**src/rtl/wb_grf_commit.sv**
```systemverilog
// Writeback stage: selects the W-stage result, commits it to the 32x32 GRF,
// serves two bypassed D-stage read ports and records commits in a trace FIFO.
module wb_grf_commit #(
  parameter int TRACE_DEPTH = 4,
  parameter bit ZERO_TRACE  = 1'b0
) (
  input  logic        clk,
  input  logic        reset,
  input  logic [31:0] W_pc,
  input  logic [4:0]  W_writeReg,
  input  logic        W_regWrite,
  input  logic [2:0]  W_wdSel,
  input  logic [31:0] W_aluResult,
  input  logic [31:0] W_memData,
  input  logic [31:0] W_valueMDwrite,
  input  logic [31:0] W_cp0Out,
  input  logic [4:0]  rs_addr,
  input  logic [4:0]  rt_addr,
  output logic [31:0] rs_data,
  output logic [31:0] rt_data,
  output logic [31:0] W_wd,
  output logic        trace_valid,
  input  logic        trace_ready,
  output logic [31:0] trace_pc,
  output logic [4:0]  trace_reg,
  output logic [31:0] trace_data,
  output logic        trace_overflow,
  output logic [31:0] retire_count
);

  localparam int AW = (TRACE_DEPTH > 1) ? $clog2(TRACE_DEPTH) : 1;
  localparam logic [AW:0] DEPTH_C = (AW+1)'(TRACE_DEPTH);
  localparam logic [AW-1:0] PTR_ONE = AW'(1'b1);
  localparam logic [AW:0] CNT_ONE = (AW+1)'(1'b1);

  logic [31:0][31:0]            grf_r;
  logic [TRACE_DEPTH-1:0][31:0] pc_mem_r;
  logic [TRACE_DEPTH-1:0][4:0]  reg_mem_r;
  logic [TRACE_DEPTH-1:0][31:0] data_mem_r;
  logic [AW-1:0]                wr_ptr_r;
  logic [AW-1:0]                rd_ptr_r;
  logic [AW:0]                  count_r;
  logic                         overflow_r;
  logic [31:0]                  retire_r;

  logic [31:0] wd_s;
  logic        commit_s;
  logic        event_s;
  logic        full_s;
  logic        pop_s;
  logic        push_s;
  logic        drop_s;

  // Write-back value selection; unused selector codes yield zero.
  always_comb begin
    wd_s = 32'd0;
    case (W_wdSel)
      3'd0:    wd_s = W_aluResult;
      3'd1:    wd_s = W_memData;
      3'd2:    wd_s = W_pc + 32'd8;
      3'd3:    wd_s = W_valueMDwrite;
      3'd4:    wd_s = W_cp0Out;
      default: wd_s = 32'd0;
    endcase
  end

  assign commit_s = W_regWrite & (W_writeReg != 5'd0);
  assign event_s  = W_regWrite & ((W_writeReg != 5'd0) | ZERO_TRACE);
  assign full_s   = (count_r == DEPTH_C);
  assign pop_s    = (count_r != {(AW+1){1'b0}}) & trace_ready;
  assign push_s   = event_s & (~full_s | pop_s);
  assign drop_s   = event_s & full_s & ~pop_s;

  // Read ports: $0 is hardwired zero, a same-cycle commit bypasses the array.
  always_comb begin
    rs_data = 32'd0;
    rt_data = 32'd0;
    if (rs_addr == 5'd0) begin
      rs_data = 32'd0;
    end else if (commit_s && (rs_addr == W_writeReg)) begin
      rs_data = wd_s;
    end else begin
      rs_data = grf_r[rs_addr];
    end
    if (rt_addr == 5'd0) begin
      rt_data = 32'd0;
    end else if (commit_s && (rt_addr == W_writeReg)) begin
      rt_data = wd_s;
    end else begin
      rt_data = grf_r[rt_addr];
    end
  end

  // GRF commit; $0 is never stored because commit excludes it.
  always_ff @(posedge clk or negedge reset) begin
    if (!reset) begin
      grf_r <= '0;
    end else if (commit_s) begin
      grf_r[W_writeReg] <= wd_s;
    end
  end

  // Trace storage: payload only, validity is tracked by the occupancy count.
  always_ff @(posedge clk) begin
    if (push_s && reset) begin
      pc_mem_r[wr_ptr_r]   <= W_pc;
      reg_mem_r[wr_ptr_r]  <= W_writeReg;
      data_mem_r[wr_ptr_r] <= wd_s;
    end
  end

  // Trace pointers, occupancy, sticky overflow and retire counter.
  always_ff @(posedge clk or negedge reset) begin
    if (!reset) begin
      wr_ptr_r   <= {AW{1'b0}};
      rd_ptr_r   <= {AW{1'b0}};
      count_r    <= {(AW+1){1'b0}};
      overflow_r <= 1'b0;
      retire_r   <= 32'd0;
    end else begin
      if (push_s) wr_ptr_r <= wr_ptr_r + PTR_ONE;
      if (pop_s)  rd_ptr_r <= rd_ptr_r + PTR_ONE;
      case ({push_s, pop_s})
        2'b10:   count_r <= count_r + CNT_ONE;
        2'b01:   count_r <= count_r - CNT_ONE;
        default: count_r <= count_r;
      endcase
      if (drop_s)   overflow_r <= 1'b1;
      if (commit_s) retire_r   <= retire_r + 32'd1;
    end
  end

  assign W_wd           = wd_s;
  assign trace_valid    = (count_r != {(AW+1){1'b0}});
  assign trace_pc       = pc_mem_r[rd_ptr_r];
  assign trace_reg      = reg_mem_r[rd_ptr_r];
  assign trace_data     = data_mem_r[rd_ptr_r];
  assign trace_overflow = overflow_r;
  assign retire_count   = retire_r;

endmodule

```
**config.mk**
```make
export PLATFORM = asap7
export DESIGN_NAME = wb_grf_commit
export DESIGN_NICKNAME = d
export VERILOG_FILES = /design/src/rtl/wb_grf_commit.sv
export SDC_FILE = /design/constraint.sdc
export NUM_CORES = 2
export LEC_CHECK = 0
export BUFFER_PORTS_ARGS = -buffer_cell BUFx2_ASAP7_75t_R
export CAP_MARGIN = 0
export CELL_PAD_IN_SITES_DETAIL_PLACEMENT = 2
export CELL_PAD_IN_SITES_GLOBAL_PLACEMENT = 2
export CORE_MARGIN = 1.5
export CORE_UTILIZATION = 45
export CORNER = BC
export DETAILED_ROUTE_END_ITERATION = 10
export PLACE_DENSITY_LB_ADDON = 0.1
export SETUP_SLACK_MARGIN = 2.0
export SLEW_MARGIN = 20
export SYNTH_ARGS = -nofsm -noshare
export SYNTH_HDL_FRONTEND = slang
export SYNTH_SLANG_ARGS = --single-unit
export TNS_END_PERCENT = 5
```
**constraint.sdc**
```tcl
# times in ps, capacitances in fF
create_clock -name clk -period 790 [get_ports clk]
set_input_delay 39.5 -clock clk [delete_from_list [all_inputs] [get_ports clk]]
set_output_delay 39.5 -clock clk [all_outputs]
set_load 1 [all_outputs]
```
**asap7_excerpts/config.mk**
```make
# From asap7/config.mk (excerpt)
# The design's config.mk overrides what is set with ?=.
export DONT_USE_CELLS          = *x1p*_ASAP7* *xp*_ASAP7*
export DONT_USE_CELLS          += SDF* ICG*
export IO_PLACER_H             ?= M4
export IO_PLACER_V             ?= M5
export MIN_ROUTING_LAYER       ?= M2
export MIN_CLK_ROUTING_LAYER   ?= M4
export MAX_ROUTING_LAYER       ?= M7
```
**asap7_excerpts/tech.lef**
```lef
# From asap7/lef/asap7_tech_1x_201209.lef (excerpt)
LAYER M2
  TYPE ROUTING ;
  DIRECTION HORIZONTAL ;
  WIDTH 0.018 ;
  PITCH 0.045 0.036 ;
END M2
LAYER M3
  TYPE ROUTING ;
  DIRECTION VERTICAL ;
  PITCH 0.036 ;
  WIDTH 0.018 ;
END M3
LAYER M4
  TYPE ROUTING ;
  DIRECTION HORIZONTAL ;
  PITCH 0.048 ;
  WIDTH 0.024 ;
END M4
LAYER M5
  TYPE ROUTING ;
  DIRECTION VERTICAL ;
  PITCH 0.048 ;
  WIDTH 0.024 ;
END M5
LAYER M6
  TYPE ROUTING ;
  DIRECTION HORIZONTAL ;
  PITCH 0.064 ;
  WIDTH 0.032 ;
END M6
LAYER M7
  TYPE ROUTING ;
  DIRECTION VERTICAL ;
  PITCH 0.064 ;
  WIDTH 0.032 ;
  TYPE ROUTING ;
  DIRECTION VERTICAL ;
END M7
# From asap7/lef/asap7sc7p5t_28_R_1x_220121a.lef (excerpt)
SITE asap7sc7p5t
  CLASS CORE ;
  SIZE 0.054 BY 0.270 ;
END asap7sc7p5t
```
**asap7_excerpts/setRC.tcl**
```tcl
# From asap7/setRC.tcl (excerpt)
# kohm/um and fF/um, for estimates until the routed wires are extracted.
set_layer_rc -layer M2 -resistance 4.62311E-02 -capacitance 1.84542E-01
set_layer_rc -layer M3 -resistance 3.63251E-02 -capacitance 1.53955E-01
set_layer_rc -layer M4 -resistance 2.03083E-02 -capacitance 1.89434E-01
set_layer_rc -layer M5 -resistance 1.93005E-02 -capacitance 1.71593E-01
set_layer_rc -layer M6 -resistance 1.18619E-02 -capacitance 1.76146E-01
set_layer_rc -layer M7 -resistance 1.25311E-02 -capacitance 1.47030E-01
set_wire_rc -signal -resistance 3.23151E-02 -capacitance 1.73323E-01
set_wire_rc -clock -resistance 5.13971E-02 -capacitance 1.44549E-01
```
**asap7_excerpts/cells.lib**
```liberty
/* Excerpt of the cell library that the flow read, with its values unchanged. It holds, for a
   selection of cell families, the type with the most total area after synthesis. It also covers
   part of the worst setup path after synthesis. Delay tables are given for some arcs of that path,
   cut to the rows and columns near its slews and loads. Of an arc's conditions, only those that set
   its delay on the path are kept. The other tables are samples, cut to their first index points.
   All files have the units and conditions of the first. Everything else is left out. */
/* asap7/lib/NLDM/asap7sc7p5t_AO_RVT_FF_nldm_211120.lib.gz */
library (asap7sc7p5t_AO_RVT_FF_nldm_211120) {
  delay_model : table_lookup;
  capacitive_load_unit (1,ff);
  leakage_power_unit : "1pW";
  time_unit : "1ps";
  voltage_unit : "1V";
  input_threshold_pct_fall : 50;
  input_threshold_pct_rise : 50;
  nom_temperature : 0;
  nom_voltage : 0.77;
  output_threshold_pct_fall : 50;
  output_threshold_pct_rise : 50;
  slew_lower_threshold_pct_fall : 10;
  slew_lower_threshold_pct_rise : 10;
  slew_upper_threshold_pct_fall : 90;
  slew_upper_threshold_pct_rise : 90;
  operating_conditions (PVT_0P77V_0C) {
    process : 1;
    temperature : 0;
    voltage : 0.77;
  }
  lu_table_template (delay_template_7x7_x1) {
    variable_1 : input_net_transition;
    variable_2 : total_output_net_capacitance;
  }
  cell (AO21x1_ASAP7_75t_R) {
    area : 0.08748;
    leakage_power () {
      value : 82.0151;
    }
    pin (Y) {
      direction : output;
      function : "(A1 * A2) + (B)";
      timing () {
        related_pin : "A2";
        timing_sense : positive_unate;
        timing_type : combinational;
        cell_fall (delay_template_7x7_x1) {
          index_1 ("5, 10");
          index_2 ("0.72, 1.44");
          values ( \
            "13.5205, 15.6911", \
            "14.8948, 17.0571" \
          );
        }
      }
    }
    pin (A1) {
      direction : input;
      capacitance : 0.620008;
    }
    pin (A2) {
      direction : input;
      capacitance : 0.634173;
    }
    pin (B) {
      direction : input;
      capacitance : 0.634463;
    }
  }
  cell (AOI211x1_ASAP7_75t_R) {
    area : 0.17496;
    pin (Y) {
      direction : output;
      function : "(!A1 * !B * !C) + (!A2 * !B * !C)";
      timing () {
        related_pin : "A1";
        timing_sense : negative_unate;
        timing_type : combinational;
        cell_fall (delay_template_7x7_x1) {
          index_1 ("10, 20, 40");
          index_2 ("0.72, 1.44");
          values ( \
            "12.0943, 15.143", \
            "13.9119, 17.0942", \
            "16.8629, 20.3469" \
          );
        }
      }
    }
    pin (A1) {
      direction : input;
      capacitance : 0.91577;
    }
    pin (A2) {
      direction : input;
      capacitance : 0.997;
    }
    pin (B) {
      direction : input;
      capacitance : 0.975073;
    }
    pin (C) {
      direction : input;
      capacitance : 1.05968;
    }
  }
}
/* asap7/lib/NLDM/asap7sc7p5t_INVBUF_RVT_FF_nldm_220122.lib.gz */
library (asap7sc7p5t_INVBUF_RVT_FF_nldm_211120) {
  lu_table_template (delay_template_7x7_x1) {
    variable_1 : input_net_transition;
    variable_2 : total_output_net_capacitance;
  }
  cell (BUFx2_ASAP7_75t_R) {
    area : 0.0729;
    leakage_power () {
      value : 86.9786;
    }
    pin (Y) {
      direction : output;
      function : "A";
      timing () {
        related_pin : "A";
        timing_sense : positive_unate;
        timing_type : combinational;
        cell_rise (delay_template_7x7_x1) {
          index_1 ("5, 10, 20, 40");
          index_2 ("1.44, 2.88, 5.76, 11.52");
          values ( \
            "12.833, 15.1458, 19.2469, 27.0069", \
            "14.375, 16.6819, 20.7855, 28.5441", \
            "17.1077, 19.4002, 23.4934, 31.2509", \
            "20.8177, 23.184, 27.2907, 35.1222" \
          );
        }
        cell_fall (delay_template_7x7_x1) {
          index_1 ("5, 10");
          index_2 ("2.88, 5.76, 11.52");
          values ( \
            "15.6055, 19.421, 26.363", \
            "17.2451, 21.0313, 27.9712" \
          );
        }
      }
    }
    pin (A) {
      direction : input;
      capacitance : 0.577042;
    }
  }
  cell (INVx1_ASAP7_75t_R) {
    area : 0.04374;
    pin (Y) {
      direction : output;
      function : "!A";
      timing () {
        related_pin : "A";
        timing_sense : negative_unate;
        timing_type : combinational;
        cell_rise (delay_template_7x7_x1) {
          index_1 ("5, 10, 20");
          index_2 ("5.76, 11.52");
          values ( \
            "18.4988, 33.611", \
            "20.1878, 35.2695", \
            "23.6779, 38.7117" \
          );
        }
      }
    }
    pin (A) {
      direction : input;
      capacitance : 0.683716;
    }
  }
}
/* asap7/lib/NLDM/asap7sc7p5t_OA_RVT_FF_nldm_211120.lib.gz */
library (asap7sc7p5t_OA_RVT_FF_nldm_211120) {
  lu_table_template (delay_template_7x7_x1) {
    variable_1 : input_net_transition;
    variable_2 : total_output_net_capacitance;
  }
  cell (OA211x2_ASAP7_75t_R) {
    area : 0.11664;
    pin (Y) {
      direction : output;
      function : "(A1 * B * C) + (A2 * B * C)";
      timing () {
        related_pin : "C";
        timing_sense : positive_unate;
        timing_type : combinational;
        when : "(A1 * A2 * B)";
        cell_fall (delay_template_7x7_x1) {
          index_1 ("5, 10, 20");
          index_2 ("1.44, 2.88");
          values ( \
            "27.1437, 30.0481", \
            "28.6706, 31.5883", \
            "31.9513, 34.8739" \
          );
        }
      }
    }
    pin (A1) {
      direction : input;
      capacitance : 0.541166;
    }
    pin (A2) {
      direction : input;
      capacitance : 0.570419;
    }
    pin (B) {
      direction : input;
      capacitance : 0.437017;
    }
    pin (C) {
      direction : input;
      capacitance : 0.447261;
    }
  }
  cell (OA21x2_ASAP7_75t_R) {
    area : 0.10206;
    leakage_power () {
      value : 118.393;
    }
    pin (Y) {
      direction : output;
      function : "(A1 * B) + (A2 * B)";
    }
    pin (A1) {
      direction : input;
      capacitance : 0.618357;
    }
    pin (A2) {
      direction : input;
      capacitance : 0.64849;
    }
    pin (B) {
      direction : input;
      capacitance : 0.636321;
    }
  }
  cell (OA33x2_ASAP7_75t_R) {
    area : 0.1458;
    pin (Y) {
      direction : output;
      function : "(A1 * B1) + (A1 * B2) + (A1 * B3) + (A2 * B1) + (A2 * B2) + (A2 * B3) + (A3 * B1) + (A3 * B2) + (A3 * B3)";
      timing () {
        related_pin : "B2";
        timing_sense : positive_unate;
        timing_type : combinational;
        when : "(A1 * !A2 * !A3 * !B1 * !B3)";
        cell_fall (delay_template_7x7_x1) {
          index_1 ("10, 20");
          index_2 ("1.44, 2.88, 5.76");
          values ( \
            "26.7269, 30.0298, 35.2337", \
            "28.9022, 32.1996, 37.3941" \
          );
        }
      }
    }
    pin (A1) {
      direction : input;
      capacitance : 0.578531;
    }
    pin (A2) {
      direction : input;
      capacitance : 0.549407;
    }
    pin (A3) {
      direction : input;
      capacitance : 0.613542;
    }
    pin (B1) {
      direction : input;
      capacitance : 0.612837;
    }
    pin (B2) {
      direction : input;
      capacitance : 0.593412;
    }
    pin (B3) {
      direction : input;
      capacitance : 0.648884;
    }
  }
}
/* asap7/lib/NLDM/asap7sc7p5t_SIMPLE_RVT_FF_nldm_211120.lib.gz */
library (asap7sc7p5t_SIMPLE_RVT_FF_nldm_250407) {
  power_lut_template (power_template_7x7) {
    variable_1 : input_transition_time;
    variable_2 : total_output_net_capacitance;
  }
  cell (NAND2x1_ASAP7_75t_R) {
    area : 0.08748;
    cell_leakage_power : 73.0228;
    leakage_power () {
      value : 73.0228;
    }
    pin (Y) {
      direction : output;
      function : "(!A) + (!B)";
      internal_power () {
        related_pin : "B";
        rise_power (power_template_7x7) {
          index_1 ("5, 10");
          index_2 ("0.72, 1.44");
          values ( \
            "0.258992, 0.283162", \
            "0.236216, 0.257186" \
          );
        }
      }
    }
    pin (A) {
      direction : input;
      capacitance : 1.07898;
    }
    pin (B) {
      direction : input;
      capacitance : 1.08055;
    }
  }
}
/* asap7/lib/NLDM/asap7sc7p5t_SEQ_RVT_FF_nldm_220123.lib */
library (asap7sc7p5t_SEQ_RVT_FF_nldm_220123) {
  power_lut_template (passive_power_template_7x1) {
    variable_1 : input_transition_time;
  }
  cell (DFFASRHQNx1_ASAP7_75t_R) {
    area : 0.37908;
    leakage_power () {
      value : 190.671;
    }
    pin (QN) {
      direction : output;
      function : "IQN";
    }
    pin (CLK) {
      direction : input;
      capacitance : 0.503152;
      internal_power () {
        when : "(!D * !RESETN * !SETN * !QN)";
        rise_power (passive_power_template_7x1) {
          index_1 ("5, 10, 20");
          values ( \
            "0.3345, 0.32966, 0.324972" \
          );
        }
      }
    }
    pin (D) {
      direction : input;
      capacitance : 0.623429;
    }
    pin (RESETN) {
      direction : input;
      capacitance : 0.802909;
    }
    pin (SETN) {
      direction : input;
      capacitance : 1.16446;
    }
    ff (IQN,IQNN) {
      clear : "!SETN";
      clocked_on : "CLK";
      next_state : "!D";
      preset : "!RESETN";
    }
  }
}
```
# Word level (Yosys, flattened, before mapping)
# Index checks and enable logic that the tools add are counted.
dict set report word_totals {
  output_inout_bits 199
  reg_bits 1340
}
dict set report op_classes {
  n_addsub 6
  n_reduce_logical 11
  n_lt_le_gt_ge 7
  n_eq_ne 9
  n_bitwise 8
  mux 26
}
# operator n
set op_table {}
lappend op_table {{$bwmux W1024} 1}
lappend op_table {{$bmux W32 S5} 2}
lappend op_table {{$mux W32} 10}
lappend op_table {{$bwmux W128} 2}
lappend op_table {{$demux W32 S5} 1}
lappend op_table {{$pmux W32 S5} 1}
lappend op_table {{$bmux W32 S2} 2}
lappend op_table {{$demux W32 S2} 1}
lappend op_table {{$add A32 B1 Y32 const B} 1}
lappend op_table {{$add A32 B4 Y32 const B} 1}
lappend op_table {{$bwmux W20} 1}
lappend op_table {{$lt A5 B6 Y1 const B} 3}
lappend op_table {{$bmux W5 S2} 1}
lappend op_table {{$demux W5 S2} 1}
lappend op_table {{$eq A5 B5 Y1} 2}
lappend op_table {{$logic_not A5 Y1} 2}
lappend op_table {{$mux W5} 2}
lappend op_table {{$eq A3 B2 Y1 const B} 2}
lappend op_table {{$eq A3 B3 Y1 const B} 2}
lappend op_table {{$lt A2 B3 Y1 const B} 2}
lappend op_table {{$pmux W3 S2} 1}
lappend op_table {{$and A1 B1 Y1} 5}
lappend op_table {{$ge A5 B1 Y1 const B} 1}
lappend op_table {{$logic_and A1 B1 Y1} 5}
lappend op_table {{other kinds (13)} 15}

# Longest topological paths before layout
dict set report logic_depth {
  ltp_word 6
  depth_mapped 10
}

# Worst setup path after synthesis
# No wires, ideal clock.
dict set report synth_timing {
  path_kind {input -> output}
  start {input port rt_addr[1]}
  end {output port rt_data[20]}
  arrival_ps 236.6
  stages 9
  path_buffers 4
  slack_ps 513.9
  cell_sequence {BUFx2 INVx1 BUFx2 BUFx2 BUFx2 AOI211x1 OA33x2 OA211x2 AO21x1}
}
dict set report synth_between {
  elab_chain_cells 4
}
# item line
set synth_lines {}
lappend synth_lines {{start: declaration} 18} ;# input logic [4:0] rt_addr,
lappend synth_lines {{$bmux W32 S5 or $eq A5 B5 Y1 (tied branches)} {90, 87}}
lappend synth_lines {{$mux W32 (not written as such) or $logic_and A1 B1 Y1 (tied branches)} {90, 87}}
lappend synth_lines {{$mux W32} 87} ;# end else if (commit_s && (rt_addr == W_writeReg)) begin
lappend synth_lines {{$mux W32 *} 85} ;# if (rt_addr == 5'd0) begin
lappend synth_lines {{end: declaration} 20} ;# output logic [31:0] rt_data,
# Mark *: on every way between the ends. The rest lies on a longest branch, timed or not. The select of a mux whose other input is x is not followed.

# Final worst setup path
dict set report layout_timing {
  start {input port rt_addr[0]}
  end {output port rt_data[4]}
}
# The elaborated chain is that of the path after synthesis.

# Use of the excerpt's cells after synthesis
# cell n area_um2
set synth_cells_by_type {}
lappend synth_cells_by_type {DFFASRHQNx1 1032 391.211}
lappend synth_cells_by_type {NAND2x1 1546 135.244}
lappend synth_cells_by_type {OA21x2 1261 128.698}
lappend synth_cells_by_type {OA211x2 879 102.527}
lappend synth_cells_by_type {AO21x1 1124 98.328}
lappend synth_cells_by_type {BUFx2 902 65.756}
lappend synth_cells_by_type {INVx1 716 31.318}
lappend synth_cells_by_type {AOI211x1 29 5.074}
lappend synth_cells_by_type {OA33x2 9 1.312}
lappend synth_cells_by_type {{types not in the excerpt (43)} 1644 219.444}
lappend synth_cells_by_type {{all cells} 9142 1178.910}

# Worst setup path after synthesis, arc by arc
# No wires, ideal clock.
dict set report synth_path_start {
  path_kind {input -> output}
  port_arrival_ps 39.5
}
# cell pins edge_in_out input_slew_ps output_load_fF arc_delay_ps
set synth_arcs {}
lappend synth_arcs {BUFx2 A->Y fall->fall 0.0 5.22 17.1}
lappend synth_arcs {INVx1 A->Y fall->rise 16.0 5.77 22.3}
lappend synth_arcs {BUFx2 A->Y rise->rise 36.6 5.63 26.5}
lappend synth_arcs {BUFx2 A->Y rise->rise 20.2 4.60 21.9}
lappend synth_arcs {BUFx2 A->Y rise->rise 16.9 8.50 26.3}
lappend synth_arcs {AOI211x1 A1->Y rise->fall 28.1 0.59 14.5}
lappend synth_arcs {OA33x2 B2->Y fall->fall 18.0 0.44 26.2}
lappend synth_arcs {OA211x2 C->Y fall->fall 9.3 0.63 26.8}
lappend synth_arcs {AO21x1 A2->Y fall->fall 9.2 1.00 15.5}
dict set report synth_capture {
  arrival_ps 236.6
  t_required_ps 750.5
  slack_ps 513.9
}

==> impl_metrics.json <==
{
  "synth_top_area_share_pct": 33.2,
  "grt_pass1_wl_um": 60400,
  "crit_top_cell": "BUFx6f",
  "clkLatencyLatePin_ps": 86,
  "cts_htree_levels": 3,
  "start_util_pct": 45.2,
  "cts_tree": "done",
  "p_per_area_nw_per_um2": 8500,
  "cp_max_fo": 100,
  "setup.worst_path.start": "rt_addr[0]",
  "hp-class": "primary input to flop",
  "r2r_setup_slack_ps": 326,
  "wl_um": 43700,
  "synth.largest_area_cell": "DFFASRHQNx1",
  "post_cts_resized": 0,
  "final_max_slew_viol_count": 21,
  "post_drt_wl_per_cell_um": 4.10,
  "clk_pin_slew_ps": 18,
  "synth_common_cells": "1546 x NAND2x1, 1261 x OA21x2, 1124 x AO21x1",
  "synth.avg_cell_area_sq_um": 0.129,
  "synthFlopType": "DFFASRHQNx1",
  "tns_ps": 0,
  "setup_viol": 0,
  "synth.most_common_cell": "NAND2x1",
  "placed_cells_incl_taps": 10300,
  "reg2reg_depth": 7,
  "cpPeakStageDelay_ps": 69,
  "cts.sinks": 1308,
  "cp.arrival_ps": 510,
  "holdPathStages": 5,
  "hpwlAfterDp_um": 26400,
  "stdcell_count": 10700,
  "synth_cell_types": 52,
  "drc": 0,
  "gp_congestion": 0.590,
  "netlist_area_sq_um": 1180,
  "period_needed_ps": 549,
  "outcome": "finished with violations",
  "min_to": "pc_mem_r[38]",
  "track_usage_pct": 17.1,
  "firstDrtPassIters": 5,
  "cts_root_buffer": "BUFx16f",
  "crit_chain": "BUFx8, BUFx6f, BUFx6f, OR4x1, AND3x1, AO222x2, BUFx2",
  "fp.coreArea_sq_um": 2610,
  "vias": 98100,
  "synth_cells": 9142,
  "violations": "slew limit",
  "synthArstFlopShare_pct": 78.9,
  "finalClockSkew_ps": 11.4,
  "clk_path_buf_depth": 3,
  "viasPerCell": 9.20,
  "n_antenna_cell": 0,
  "drv_cap": 0,
  "io_pins": 381,
  "dpl_cell_area_sq_um": 1220,
  "antenna_left": 0,
  "grt_overflow": 0,
  "rsz0062_at_grt": "no",
  "rr_startpoint": "count_r[0]",
  "period_share_pct": 69.5,
  "dpl_worst_slack_ps": 300,
  "ys_top_cells_by_area": "DFFASRHQNx1 33%, NAND2x1 11%, OA21x2 11%, OA211x2 8.7%, AO21x1 8.3%",
  "setup_slack_ps": 241,
  "slowest_stage": "AO222x2",
  "ys_warn_count": 1,
  "cts-buffers-inserted": 76,
  "p_leak_nw": 682,
  "peakVddDrop_mv": 4.14,
  "area_growth_pct": 8.14,
  "cp_num_buf_inv": 4,
  "nNetsFinal": 10200,
  "rows": 189,
  "ys_seq_area_share_pct": 40.0,
  "maxSlewHeadroom_pct": -3.13,
  "path_delay_family": "simple AND/OR/NAND/NOR gates",
  "tightest_slew_ps": 330,
  "crit_type": "primary input to primary output",
  "grt_max_degree": 114,
  "dr.first_iter.drc_count": 2556,
  "max_freq_ghz": 1.82,
  "multiInputGateArea_sq_um": 606,
  "layout-drive-gt1-share_pct": 32.9,
  "fp.dieH_um": 54.2,
  "report.final.hold_viol_count": 0,
  "port_buffers": 380,
  "end_kind": "primary output",
  "postLayoutCellArea_sq_um": 1270,
  "rr_endpoint": "data_mem_r[106]",
  "fillers": 17300,
  "die_w_um": 54.2,
  "crit_path_start_kind": "primary input",
  "worstHoldStart": "W_pc[6]",
  "area.sequential_sq_um": 472,
  "ys_ff_latch": 1308,
  "required_ps": 751,
  "first_global_vias": 87200,
  "dieArea_sq_um": 2940
}
[area by class of cell]
cell class | instances | area share [%]
Sequential cell | 1308 | 37.0
Clock buffer | 110 | 2.95
Inverter | 717 | 2.47
Multi-Input combinational cell | 6161 | 47.5
Tie cell | 1032 | 3.54
Clock inverter | 28 | 0.249
Tap cell | 569 | 1.30
Timing Repair Buffer | 738 | 4.96
[state kept, by name (all words and copies together) (netlist names)]
signal / cells
grf_r: 992
count_r: 3
pc_mem_r: 128
wr_ptr_r: 2
data_mem_r: 128
retire_count: 32
trace_overflow: 1
reg_mem_r: 20
rd_ptr_r: 2
[per-layer routing]
layer | GRT usage, % | vias up | wire [um]
M1 | - | 32000 | -
M2 | 38.1 | 58100 | 14800
M3 | 37.0 | 7335 | 22200
M4 | 4.51 | 660 | 5450
M5 | 3.18 | 0 | 1230
M6 | 0 | 0 | 0
M7 | 0 | - | 0
[per-stage QoR]
step	hold WS, ps	power [mW]	util [%]
detailed placement	38.6	8.31	46.6
floorplan	22.6	7.58	-
CTS	0.0237	10.8	48.7
global route	10.8	11.1	48.9
global placement	37.9	8.24	46.6
finish	18.6	10.8	48.9
[cells by family (layout without fill, tap and decap cells)]
logic type	after synthesis	in the layout	synth area share, %
other	1	1032	0.00371
AOI/OAI and AO/OA	3510	3510	31.0
xor gates and xnor gates	62	62	0.853
buffers and inverters	1672	1593	8.69
and+or+nand+nor	2589	2589	19.4
DFF	1308	1308	40.0
[cells in the final DEF, fill, tap and decap left out, drive strengths merged, types with 29 or more instances in the layout]
master and instances:
NOR2 302, OA21 1261, XNOR2 42, AO21 1124, TIEHI 1032, AO221 82
OR3 295, BUF 848, OR2 61, AND4 32, NAND2 1549, AND3 218
OA211 879, AO32 41, AOI211 29, DFFASRHQN 1032, AND2 88, INV 743
DFFHQN 276
[tightest hold or removal path, stage by stage]
cell    delay, ps
BUFx2          10
BUFx2          12
BUFx2          19
BUFx2          20
AO21x1         16
[power by group]
group / internal (mW) / switching [mW] / leakage, nW / total (mW)
clock network: 1.44 / 0.995 / 40.5 / 2.43
registers: 3.53 / 0.627 / 167 / 4.16
logic: 2.29 / 1.95 / 475 / 4.24
[repair_timing]
item	CTS	global route
hold buffers	175	0
hold endpoints to repair	310	0
setup buffers	0	0
[how the worst max path moves through the flow]
stage          slack, ps              end  cells past startpoint
5_1_grt              281       rt_data[4]                      7
3_3_place_gp         308  data_mem_r[106]                      8
2_1_floorplan        514      rt_data[20]                      9
6_report             241       rt_data[4]                      7
3_5_place_dp         300  data_mem_r[106]                      8
4_1_cts              308      rt_data[27]                     10
(Power assumes the default switching activity.)
